<file path="src/rtl/srec_writer.sv">
// Memory-to-Motorola-S-record dump engine: reads a word region through the
// mem_controller port and streams S3 data records plus one S7 terminator.
module srec_writer #(
   parameter logic [31:0] BASE_ADDR     = 32'h8002_0000,
   parameter int          WORDS_PER_REC = 4
) (
   input  logic        clock,
   input  logic        reset,
   input  logic        start,
   input  logic [0:31] length,
   output logic [0:31] mem_address,
   output logic        mem_wren,
   input  logic [0:31] mem_data_out,
   output logic [0:7]  char_out,
   output logic        char_valid,
   input  logic        char_ready,
   output logic        busy,
   output logic        done
);

   localparam logic [2:0] IDLE = 3'd0, LOAD = 3'd1, EMIT = 3'd2, TERM = 3'd3, FIN = 3'd4;

   logic [2:0]  state;
   logic [29:0] words_left;
   logic [31:0] offset;
   logic [3:0]  n_rec, ld_cnt;
   logic [6:0]  idx;
   logic [31:0] mem_addr_q;
   logic [31:0] rec_buf [8];

   logic        is_term;
   logic [3:0]  eff_n;
   logic [31:0] rec_addr;
   logic [7:0]  rec_cnt, sum, chk, ch;
   logic [6:0]  last_idx, d;
   logic [2:0]  j;
   logic        unused;

   assign unused = ^length[30:31];

   function automatic logic [3:0] rec_words(input logic [29:0] w);
      return (w < 30'(WORDS_PER_REC)) ? w[3:0] : 4'(WORDS_PER_REC);
   endfunction

   function automatic logic [7:0] hex(input logic [3:0] n);
      return (n < 4'd10) ? 8'h30 + {4'h0, n} : 8'h37 + {4'h0, n};
   endfunction

   // Character index walks: S, type, count(2), address(8), data(8N), checksum(2), LF.
   // The S7 terminator reuses the same path with zero data words at BASE_ADDR.
   always_comb begin
      is_term  = (state == TERM);
      eff_n    = is_term ? 4'd0 : n_rec;
      rec_addr = is_term ? BASE_ADDR : BASE_ADDR + offset;
      rec_cnt  = 8'd5 + {2'b00, eff_n, 2'b00};
      sum      = rec_cnt + rec_addr[31:24] + rec_addr[23:16] + rec_addr[15:8] + rec_addr[7:0];
      for (int k = 0; k < 8; k++)
         if (4'(k) < eff_n)
            sum = sum + rec_buf[k][31:24] + rec_buf[k][23:16] + rec_buf[k][15:8] + rec_buf[k][7:0];
      chk      = ~sum;
      last_idx = 7'd14 + {eff_n, 3'b000};
      d        = idx - 7'd12;
      j        = idx[2:0] - 3'd4;
      if (idx == 7'd0)                    ch = 8'h53;
      else if (idx == 7'd1)               ch = is_term ? 8'h37 : 8'h33;
      else if (idx < 7'd4)                ch = hex(idx[0] ? rec_cnt[3:0] : rec_cnt[7:4]);
      else if (idx < 7'd12)               ch = hex(rec_addr[{3'd7 - j, 2'b00} +: 4]);
      else if (idx < last_idx - 7'd2)     ch = hex(rec_buf[d[5:3]][{3'd7 - d[2:0], 2'b00} +: 4]);
      else if (idx == last_idx - 7'd2)    ch = hex(chk[7:4]);
      else if (idx == last_idx - 7'd1)    ch = hex(chk[3:0]);
      else                                ch = 8'h0A;
   end

   assign char_valid  = (state == EMIT) || is_term;
   assign char_out    = char_valid ? ch : 8'h00;
   assign busy        = (state == LOAD) || char_valid;
   assign done        = (state == FIN);
   assign mem_wren    = 1'b0;
   assign mem_address = mem_addr_q;

   always_ff @(posedge clock) begin
      if (reset) begin
         state      <= IDLE;
         mem_addr_q <= '0;
         words_left <= '0;
         offset     <= '0;
         n_rec      <= '0;
         ld_cnt     <= '0;
         idx        <= '0;
      end else begin
         case (state)
            IDLE: if (start) begin
               words_left <= length[0:29];
               offset     <= '0;
               idx        <= '0;
               ld_cnt     <= '0;
               n_rec      <= rec_words(length[0:29]);
               if (length[0:29] != '0) begin
                  state      <= LOAD;
                  mem_addr_q <= BASE_ADDR;
               end else begin
                  state <= TERM;
               end
            end
            // Address k goes out in cycle k; its data is captured in cycle k+1.
            LOAD: begin
               if (ld_cnt + 4'd1 < n_rec)
                  mem_addr_q <= BASE_ADDR + offset + {26'b0, ld_cnt + 4'd1, 2'b00};
               if (ld_cnt == n_rec) begin
                  state <= EMIT;
                  idx   <= '0;
               end
               ld_cnt <= ld_cnt + 4'd1;
            end
            EMIT, TERM: if (char_ready) begin
               if (idx == last_idx) begin
                  idx <= '0;
                  if (is_term) begin
                     state <= FIN;
                  end else begin
                     offset     <= offset + {26'b0, n_rec, 2'b00};
                     words_left <= words_left - {26'b0, n_rec};
                     if (words_left != {26'b0, n_rec}) begin
                        state      <= LOAD;
                        ld_cnt     <= '0;
                        n_rec      <= rec_words(words_left - {26'b0, n_rec});
                        mem_addr_q <= BASE_ADDR + offset + {26'b0, n_rec, 2'b00};
                     end else begin
                        state <= TERM;
                     end
                  end
               end else begin
                  idx <= idx + 7'd1;
               end
            end
            FIN:     state <= IDLE;
            default: state <= IDLE;
         endcase
      end
   end

   always_ff @(posedge clock)
      if (state == LOAD && ld_cnt != 4'd0)
         rec_buf[ld_cnt[2:0] - 3'd1] <= mem_data_out;

endmodule

</file>
<file path="config.mk">
export PLATFORM = ihp-sg13g2
export DESIGN_NAME = srec_writer
export DESIGN_NICKNAME = d
export VERILOG_FILES = /design/src/rtl/srec_writer.sv
export SDC_FILE = /design/constraint.sdc
export NUM_CORES = 1
export LEC_CHECK = 0
export ABC_AREA = 1
export BUFFER_PORTS_ARGS = -buffer_cell sg13g2_buf_2
export CORE_MARGIN = 22
export CORE_UTILIZATION = 35
export CTS_CLUSTER_SIZE = 4
export DETAILED_ROUTE_END_ITERATION = 10
export PLACE_DENSITY = 0.51
export SLEW_MARGIN = 30
export SYNTH_ARGS = -nofsm -noshare
export SYNTH_HDL_FRONTEND = slang
export SYNTH_SLANG_ARGS = --single-unit
</file>
<file path="constraint.sdc">
create_clock -name clock -period 14.8 [get_ports clock]
set_input_delay 2.96 -clock clock [delete_from_list [all_inputs] [get_ports clock]]
set_output_delay 2.96 -clock clock [all_outputs]
set_load 0.02 [all_outputs]
</file>
==> results.md, run 1 <==
* Crit Path Max Fanout at 6
* Pre-CTS WS at 150.2 ps
* Most common cell after layout, fill and taps aside: nand2_1
* Fin. Hold Viols at 0
* Complex-gate fraction of the synthesized area at 15.16%
* Top cell by count, worst path: nand3_1
* Status: finished with violations
* Drt total wl at 151.6 mm
* DR WL/cell at 28.22 um
* Simple-gate portion of the synthesized area at 34.78%
* Row count at 106
* Placeable Area at 161400 um2
* Area growth syn-to-layout at 14.07%
* Failing checks: max-fanout violations
* First-pass GRT wire length at 215.5 mm
* Cts bufs inserted at 108
* PortBufs at approximately 110
* Mapped Area at 56820 um2
* Hold buffer count at CTS at 0
* Clock Latency Late Sink at approximately 350 ps
* Fin nets at 5434
* PnR worst setup slack at 629.5 ps
* DP HPWL at 122.7 mm
* Pre-Repair DR Iteration Count at 5
* Mux contribution to synthesized area at 0%
* Placer Congestion at 0.5081
* Number of global-route vias before repair at 29.94k
* Gr usage total at 9.505%
* Worst path max stage delay at 230 ps
* Cell variety after synth at 37
* Die width at ~450 um
* Root Driver: buf_16
* Fraction of layout cells with a size suffix above 1 at 14.26%
* Slew @ Worst Pin at 873.2 ps
* H-tree depth at 4
* HP Class: flop to flop
* Final Setup Violations at 0
* Die height at around 450 um
* Ys flop type: dfrbpq_1
* Slowest-stage cell, CP: dfrbpq_1
* Post-synthesis xor/xnor area fraction at 4.905%
* Crit-path leading delay family: simple AND/OR/NAND/NOR gates
* Rel. slew slack at 65.17%
* Period Utilization, post-route at 95.75%
* Worst Path Required at about 12000 ps
* TAP cells at 0
* Antenna Cells at 0
* DRC at 0
* Worst path bufs/invs at 19
* Sequential element share of the synthesized area at a little under a third
* Syn Area/Cell at 11.91 um2
* Most frequent cells in the layout: nand2_1 (803), nand3_1 (651), inv_1 (586)
* Vias at 31.40k
* Post-synthesis register bit count at 363
* Max-fanout violation count at 1
* Full die area at around 200000 um2
* Reg area at roughly 18000 um2
* Max-cap viol count at 0
* Initial core utilization at a little over a third
* Unrepaired setup endpoints after global routing: yes
* Clock transition at path regs at 20 ps
* Fin crit period at 14170 ps
* Max Root-Sink Buffers at 3
* Yosys warns at 1
* CTS tree: done
* Crit path launch type: flop
* Worst setup EP type: output pin
* Worst Skew at between 9 and 10 ps
* Crit Path Class: flop to output pin
* Initial antenna violation count at 0
* Arr. time, crit path at 11210 ps
* Clk sinks at 363
* Largest net degree at the start of global routing at 17
* Grt ovf at 0
* Final Max Slew Viols at 0
* ANT nets after route at 0
* Fmax at 0.07057 GHz
* Largest family of logic cells by synthesized area: simple AND/OR/NAND/NOR gates
* Filler cells at 10.65k
* I/O pin count at roughly 110
* Synthesized instance count at 4771
* Vias per cell at 5.848
* DRT iter0 DRCs at 1476
* Multi-input logic area at 31500 um2
sequential cells by signal, indices dropped and copies added (netlist names):
signal	count
state	3
ld_cnt	4
mem_address	30
rec_buf	256
n_rec	3
idx	7
words_left	30
offset	30
worst register-to-register path: cells and delay by family (launching register included):
kind | cells | stage delay [ps]
and+or+nand+nor | 19 | 2910
AOI/OAI and AO/OA | 2 | 310
buffers and inverters | 9 | 1270
DFF | 1 | 250
routing by layer:
layer | GRT usage, % | up-vias | wire length, um
Metal2 | 22.11 | 14290 | 76530
Metal3 | 16.23 | 639 | 69590
Metal4 | 0.2080 | 18 | 5321
Metal1 | - | 16450 | -
Metal5 | 0.006730 | - | 114
repair_timing:
action	4_1_cts	5_1_grt
endpoints found under the setup margin	7	7
pin swaps	0	204
gates resized for setup	3	106
endpoints found under the hold margin	0	0
setup buffers	6	141
gates cloned	0	0
stage by stage:
step | TNS, ps | hold slack [ps] | utilization (%) | area [um2] | cells
2_1_floorplan | 0 | 262.1 | - | 59470 | 5136
3_3_place_gp | 0 | 276.9 | 35.84 | 57830 | 5110
3_5_place_dp | 0 | 279.8 | 35.84 | 57830 | 5110
4_1_cts | 0 | 286.7 | 39.06 | 63040 | 5230
5_1_grt | -3327 | 295.1 | 40.17 | 64810 | 5370
6_report | 0 | 285.0 | 40.17 | 64810 | 5370
final timing paths:
kind,start,to,slack (ps),cells after the start
worst max-delay path,state[1],char_out[7],630,123
worst min-delay path,rec_buf[7][9],rec_buf[7][9],290,2
worst max register to register,state[2],offset[23],9900,30
worst min register to register,rec_buf[7][9],rec_buf[7][9],290,2
layout make-up:
cell class / count / share of cell area, %
timing repair buffer: 473 / 6.271
clock inverter: 1 / 0.008398
clock buffer: 113 / 7.908
multi-input combinational: 3413 / 48.60
sequential: 363 / 27.46
inverter: 640 / 5.644
tie: 367 / 4.110
synth_stat cells, drive strengths merged, types with 38 or more instances:
cell	n	area share [%]
a21oi	431	7.1
buf	353	7.4
dfrbpq	363	31
inv	640	6.4
nand2	1125	16
nand2b	81	1.4
nand3	651	10
nor2	254	3.4
nor3	53	0.85
o21ai	465	7.4
xnor2	154	3.9
xor2	38	0.97
cells by family after synthesis:
family,after synthesis
AND/OR/NAND/NOR,2296
buffers and inverters,993
AO/OA/AOI/OAI,925
flip-flops,363
XOR/XNOR,192
other,2
Power of run 1 is not shown: default switching activity piles up to over one toggle a cycle in this logic, so the estimate is an artifact.
==> run 2, diff against run 1 <==
- ABC_AREA: 1 -> unset
==> run 2 against run 1 <==
Effect of this change: the flow still finishes with violations (max-fanout violations); wire length is 5.2% higher; worst hold slack better by 14 ps; maximum frequency is 2.0% higher; cell count is 8.9% lower; synthesized cell count is 0.17% higher; critical path depth is 73 lower; count of clock-buffer cells in the layout stayed put; global-route usage is 0.72 points lower; core utilization is 3.0 points lower; sequential cell count stayed put; synthesized area is 17% higher; clock skew is 1.5 ps higher; critical path type unchanged.
==> results.md, run 2 <==
* Fin nets at 4954 (-8.8%)
* Gr usage total at 8.785% (-0.72 points)
* Initial antenna violation count at 0 (unchanged)
* Post-synth top area share at 26.72% (-4.6 points)
* DRC at 0 (unchanged)
* Rel. slew slack at 65.36% (+0.19 points)
* Crit path launch type: flop
* Antenna Cells at 0 (unchanged)
* Crit Path Max Fanout at 8 (+2)
* Fraction of layout cells with a size suffix above 1 at 6.033% (-8.2 points)
* Status: finished with violations
* Clock transition at path regs at 20 ps (about the same)
* Failing checks: max-fanout violations
* Area growth syn-to-layout at 5.885%
* DR WL/cell at 32.60 um (+16%)
* Placeable Area at 189500 um2 (+17%)
* First-pass GRT wire length at 234.1 mm (+8.6%)
* TAP cells at 0 (unchanged)
* Metal3 wire len at 74.11 mm (+6.5%)
* Most common cell after layout, fill and taps aside: nor2_1
* Largest area contributor in the netlist: dfrbpq_1
* Pre-Repair DR Iteration Count at 5 (unchanged)
* Max-fanout violation count at 1 (unchanged)
* Cts bufs inserted at 108 (unchanged)
* Yosys warns at 1 (unchanged)
* Clock Latency Late Sink at 360 ps (about the same)
* Post-synthesis register bit count at 363 (unchanged)
* Drt total wl at 159.4 mm (+5.2%)
* Crit Path Class: flop to output pin
* DP HPWL at 129.0 mm (+5.2%)
* Largest register FFs at 256 (unchanged)
* Fin crit period at 13890 ps (-278.5 ps)
* HP Class: flop to flop
* Die height at 480.1 um (+7.4%)
* Fin. Hold Viols at 0 (unchanged)
* Non-Filler Instances at 4890 (-8.9%)
* ANT nets after route at 0 (unchanged)
* Initial core utilization at 35.14% (-0.079 points)
* Worst Skew at 11.39 ps (+1.523 ps)
* Vias at 32.19k (+2.5%)
* Sequential element share of the synthesized area at 26.72% (-4.6 points)
* Number of global-route vias before repair at 31.20k (+4.2%)
* Fmax at 0.07198 GHz (+2.0%)
* Cell variety after synth at 42 (+14%)
* Filler cells at 12.21k (+15%)
* Mapped Area at 66570 um2 (+17%)
* Largest net degree at the start of global routing at 17 (unchanged)
* Placer Congestion at 0.4779 (-5.9%)
* Most frequent cells in the layout: nor2_1 (420), xnor2_1 (390), dfrbpq_1 (363), tiehi (363), nand2_1 (356)
* Period Utilization, post-route at 93.86% (-1.9 points)
* PortBufs at 105 (unchanged)
* CTS tree: done
* Slowest-stage cell, CP: a221oi_1
* H-tree depth at 4 (unchanged)
* Synth cell count leaders: buf_1 (522), nor2_1 (420), xnor2_1 (390)
* Worst Path Required at 11840 ps (about the same)
* Arr. time, crit path at 10930 ps (-280 ps)
* Metal4 wire length at 5.116 mm (-3.9%)
* Die width at 480.1 um (+7.4%)
* Slew @ Worst Pin at 868.5 ps (-4.760 ps)
* DRT iter0 DRCs at 1698 (+15%)
* Top cells by area, synth: dfrbpq_1 (27%), mux2_1 (8.6%), xnor2_1 (8.5%)
* Dpl cells at 4747 (-7.1%)
* Full die area at 230500 um2 (+15%)
* Final Setup Violations at 0 (unchanged)
* Syn Area/Cell at 13.93 um2 (+17%)
* Ys flop type: dfrbpq_1
* Vias per cell at 6.583 (+13%)
* Clk sinks at 363 (unchanged)
* Worst path max stage delay at 350 ps (+120 ps)
* Post-DP Area at 65110 um2 (+13%)
* Post-route cell area at 70480 um2 (+8.7%)
* Worst setup EP type: output pin
* Row count at 115 (+8.5%)
* Max Root-Sink Buffers at 3 (unchanged)
* Root Driver: buf_16
* WL Metal2 at 80.15 mm (+4.7%)
* Grt ovf at 0 (unchanged)
* Top-count cell post-synth: buf_1
* Max-cap viol count at 0 (unchanged)
* Synthesized instance count at 4779 (+0.17%)
* I/O pin count at 112 (unchanged)
* Final Max Slew Viols at 0 (unchanged)
run 2: layout make-up:
| class | instances | area, um2 | share of cell area, % |
|---|---|---|---|
| inverter | 116 | 631.4 | 0.8958 |
| clock buffer | 113 | 5126 | 7.272 |
| timing repair buffer | 384 | 3006 | 4.265 |
| sequential | 363 | 17780 | 25.23 |
| tie | 367 | 2664 | 3.779 |
| multi-input combinational | 3546 | 41270 | 58.55 |
| clock inverter | 1 | 5.443 | 0.007723 |
run 2: cell families (layout without fill, tap and decap cells):
| logic type | after synthesis | count (layout) | share of synthesized area [%] |
|---|---|---|---|
| other | 2 | 367 | 0.02181 |
| AO/OA/AOI/OAI | 844 | 844 | 13.04 |
| XOR/XNOR | 514 | 514 | 11.21 |
| flip-flops | 363 | 363 | 26.72 |
| multiplexers | 397 | 397 | 13.25 |
| AND/OR/NAND/NOR | 1791 | 1791 | 24.49 |
| buffers and inverters | 868 | 614 | 11.28 |
run 2: critical path, delay by kind of cell, from the launching register on:
kind | cells | cell delay [ps]
compound gates | 10 | 1770
xor+xnor | 7 | 1760
buf+inv | 8 | 1360
flops | 1 | 220
mux | 5 | 1060
simple gates | 20 | 4450
run 2: final timing paths:
kind / start / end / slack, ps / cells past startpoint
min reg2reg: mem_address[0] / mem_address[0] / 300 / 2
max reg2reg: n_rec[0] / n_rec[0] / 9540 / 27
min: mem_address[0] / mem_address[0] / 300 / 2
max: offset[18] / char_out[1] / 910 / 50
run 2: metrics by stage:
step	setup TNS [ps]	utilization (%)	hold slack, ps	setup slack (ps)
3_3_place_gp	0	34.36	298.3	942.3
6_report	0	37.20	298.7	908.1
2_1_floorplan	0	-	290.2	4068
5_1_grt	-9.546	37.20	313.5	-9.546
4_1_cts	0	37.07	307.7	282.5
3_5_place_dp	0	34.36	300.1	768.4
run 2: layer usage:
metal	share of wire (%)	vias up	GRT usage [%]
Metal5	0.036	-	0
Metal4	3.2	4	0.2387
Metal3	46	706	14.77
Metal2	50	14920	20.69
Metal1	-	16560	-
run 2: repair_timing:
item                                    in CTS  in global routing
hold buffers                                 0                  0
endpoints found under the setup margin       0                  7
setup buffers                                0                 29
hold endpoints to repair                     0                  0
resized for setup                            0                  1
Power of run 2 is left out for the same reason.
==> run 3, diff against run 2 <==
- RECOVER_POWER: unset -> 25
==> run 3 against run 2 <==
Effect of this change: sequential cell count unchanged; setup slack worse by 2.9 ps; register-to-register slack better by 20 ps; first-iteration DRC count down 2.7%; via count down 0.28%; the run still ends with max-fanout violations unresolved; cell count unchanged; critical path depth unchanged; core utilization about the same; wire length down 0.11%; count of clock-buffer cells in the layout unchanged; final area about the same; highest routed layer unchanged; sequential share of layout area about the same.
==> results.md, run 3 (same netlist as run 2, synthesis figures left out) <==
* Reg area at 17780 um2 (unchanged)
* DRC at 0 (unchanged)
* I/O pin count at 112 (unchanged)
* Number of global-route vias before repair at 31.20k (unchanged)
* Drt total wl at 159.3 mm (-0.11%)
* Fmax at 0.07197 GHz (about the same)
* Non-Filler Instances at 4890 (unchanged)
* Metal4 wire length at 4.915 mm (-3.9%)
* Multi-input logic area at 41270 um2 (unchanged)
* Fin nets at 4954 (unchanged)
* Slew @ Worst Pin at 838.4 ps (-30.09 ps)
* Setup crit start: offset[18]
* Arr. time, crit path at 10930 ps (about the same)
* Filler cells at 12.22k (+0.025%)
* Crit Path Class: flop to output pin
* Failing checks: max-fanout violations
* Die width at 480.1 um (unchanged)
* Area growth syn-to-layout at 5.814% (about the same)
* Vias per cell at 6.564 (-0.28%)
* HP Class: flop to flop
* Full die area at 230500 um2 (unchanged)
* Hold Startpoint: mem_address[0]
* Worst path max stage delay at 350 ps (about the same)
* PortBufs at 105 (unchanged)
* Crit-path leading delay family: simple AND/OR/NAND/NOR gates
* Fraction of layout cells with a size suffix above 1 at 5.501% (-0.53 points)
* Placeable Area at 189500 um2 (unchanged)
* Vias at 32.10k (-0.28%)
* Die height at 480.1 um (unchanged)
* Antenna Cells at 0 (unchanged)
* H-tree depth at 4 (unchanged)
* R2r setup slk at 9560 ps (+20 ps)
* Initial core utilization at 35.14% (unchanged)
* First-pass GRT wire length at 234.1 mm (unchanged)
* Clock transition at path regs at 20 ps (about the same)
* Initial antenna violation count at 0 (unchanged)
* Util after Layout at 37.18% (about the same)
* Largest net degree at the start of global routing at 17 (unchanged)
* Max Root-Sink Buffers at 3 (unchanged)
* Slowest-stage cell, CP: a221oi_1
* Hold_ws at 298.7 ps (unchanged)
* Max-cap viol count at 0 (unchanged)
* Dpl cells at 4747 (unchanged)
* Critical R2R Launch: n_rec[0]
* WL Metal2 at 80.36 mm (+0.26%)
* Pre-Repair DR Iteration Count at 5 (unchanged)
* Worst path bufs/invs at 8 (unchanged)
* Grt ovf at 0 (unchanged)
* Root Driver: buf_16
* Rel. slew slack at 66.56% (+1.2 points)
* Crit Path Max Fanout at 8 (unchanged)
* Max-fanout violation count at 1 (unchanged)
* DRT iter0 DRCs at 1652 (-2.7%)
* Row count at 115 (unchanged)
* Most frequent cells in the layout: nor2_1 (420), xnor2_1 (390), dfrbpq_1 (363), tiehi (363), nand2_1 (356)
* Largest register FFs at 256 (unchanged)
* Worst Path Required at 11840 ps (about the same)
* Period Utilization, post-route at 93.88% (about the same)
* TAP cells at 0 (unchanged)
* CTS tree: done
* Most common cell after layout, fill and taps aside: nor2_1
* DR WL/cell at 32.57 um (-0.11%)
* Worst Skew at 11.94 ps (+0.5519 ps)
* DP HPWL at 129.0 mm (unchanged)
* Final Max Slew Viols at 0 (unchanged)
* Worst setup EP type: output pin
* Clock Latency Late Sink at 360 ps (about the same)
* ANT nets after route at 0 (unchanged)
* Status: finished with violations
* Fin crit period at 13890 ps (+2.890 ps)
* Cts bufs inserted at 108 (unchanged)
* Fin. Hold Viols at 0 (unchanged)
* Final Setup Violations at 0 (unchanged)
* Crit path launch type: flop
* Metal3 wire len at 73.92 mm (-0.25%)
* Placer Congestion at 0.4779 (unchanged)
* Gr usage total at 8.785% (unchanged)
* Clk sinks at 363 (unchanged)
[run 3: worst reg2reg max path, stage delays in order (launching register included)]
cell and delay, ps:
dfrbpq_1 300, buf_1 270, inv_1 260, nor2_1 240, a21oi_1 180, a21oi_1 110, nor2_1 80, or2_1 130
nor2_1 120, nand2b_1 130, nor3_1 270, nor2b_1 260, nand2b_1 160, nor2_1 180, nand2_1 150, nor3_1 200
nand2b_1 190, nor2_1 230, nand3b_1 260, nor4_1 280, nor2b_1 280, xor2_1 130, nor4_1 160, and2_1 160
and2_1 120, nor2b_1 110, o21ai_1 60, a21oi_1 80
[run 3: cell type report]
| type | count | area share (%) |
|---|---|---|
| Inverter | 116 | 0.8964 |
| Sequential cell | 363 | 25.25 |
| Tie cell | 367 | 3.781 |
| Multi-Input combinational cell | 3546 | 58.59 |
| Timing Repair Buffer | 384 | 4.201 |
| Clock inverter | 1 | 0.007728 |
| Clock buffer | 113 | 7.277 |
[run 3: per-layer routing]
| metal | track usage, % | share of wire, % | up-vias |
|---|---|---|---|
| Metal3 | 14.77 | 46 | 684 |
| Metal1 | - | - | 16570 |
| Metal5 | 0 | 0.035 | - |
| Metal4 | 0.2387 | 3.1 | 6 |
| Metal2 | 20.69 | 50 | 14840 |
[run 3: path summary, 6_finish.rpt]
kind / endpoint / cells after the start
setup / recovery: char_out[1] / 50
hold / removal: mem_address[0] / 2
setup reg to reg: n_rec[0] / 27
hold reg to reg: mem_address[0] / 2
[run 3: repair_timing]
action / in CTS / in global routing
endpoints found under the setup margin: 0 / 7
setup buffers: 0 / 29
hold buffers: 0 / 0
gates resized for setup: 0 / 1
[run 3: per-stage QoR]
stage          setup slack (ps)  instance area, um2  setup TNS [ps]
5_1_grt                  -9.546               70440          -9.546
4_1_cts                   282.5               70240               0
3_5_place_dp              768.4               65110               0
3_3_place_gp              942.3               65110               0
6_report                  905.2               70440               0
2_1_floorplan              4068               69220               0
Power of run 3 is left out for the same reason.
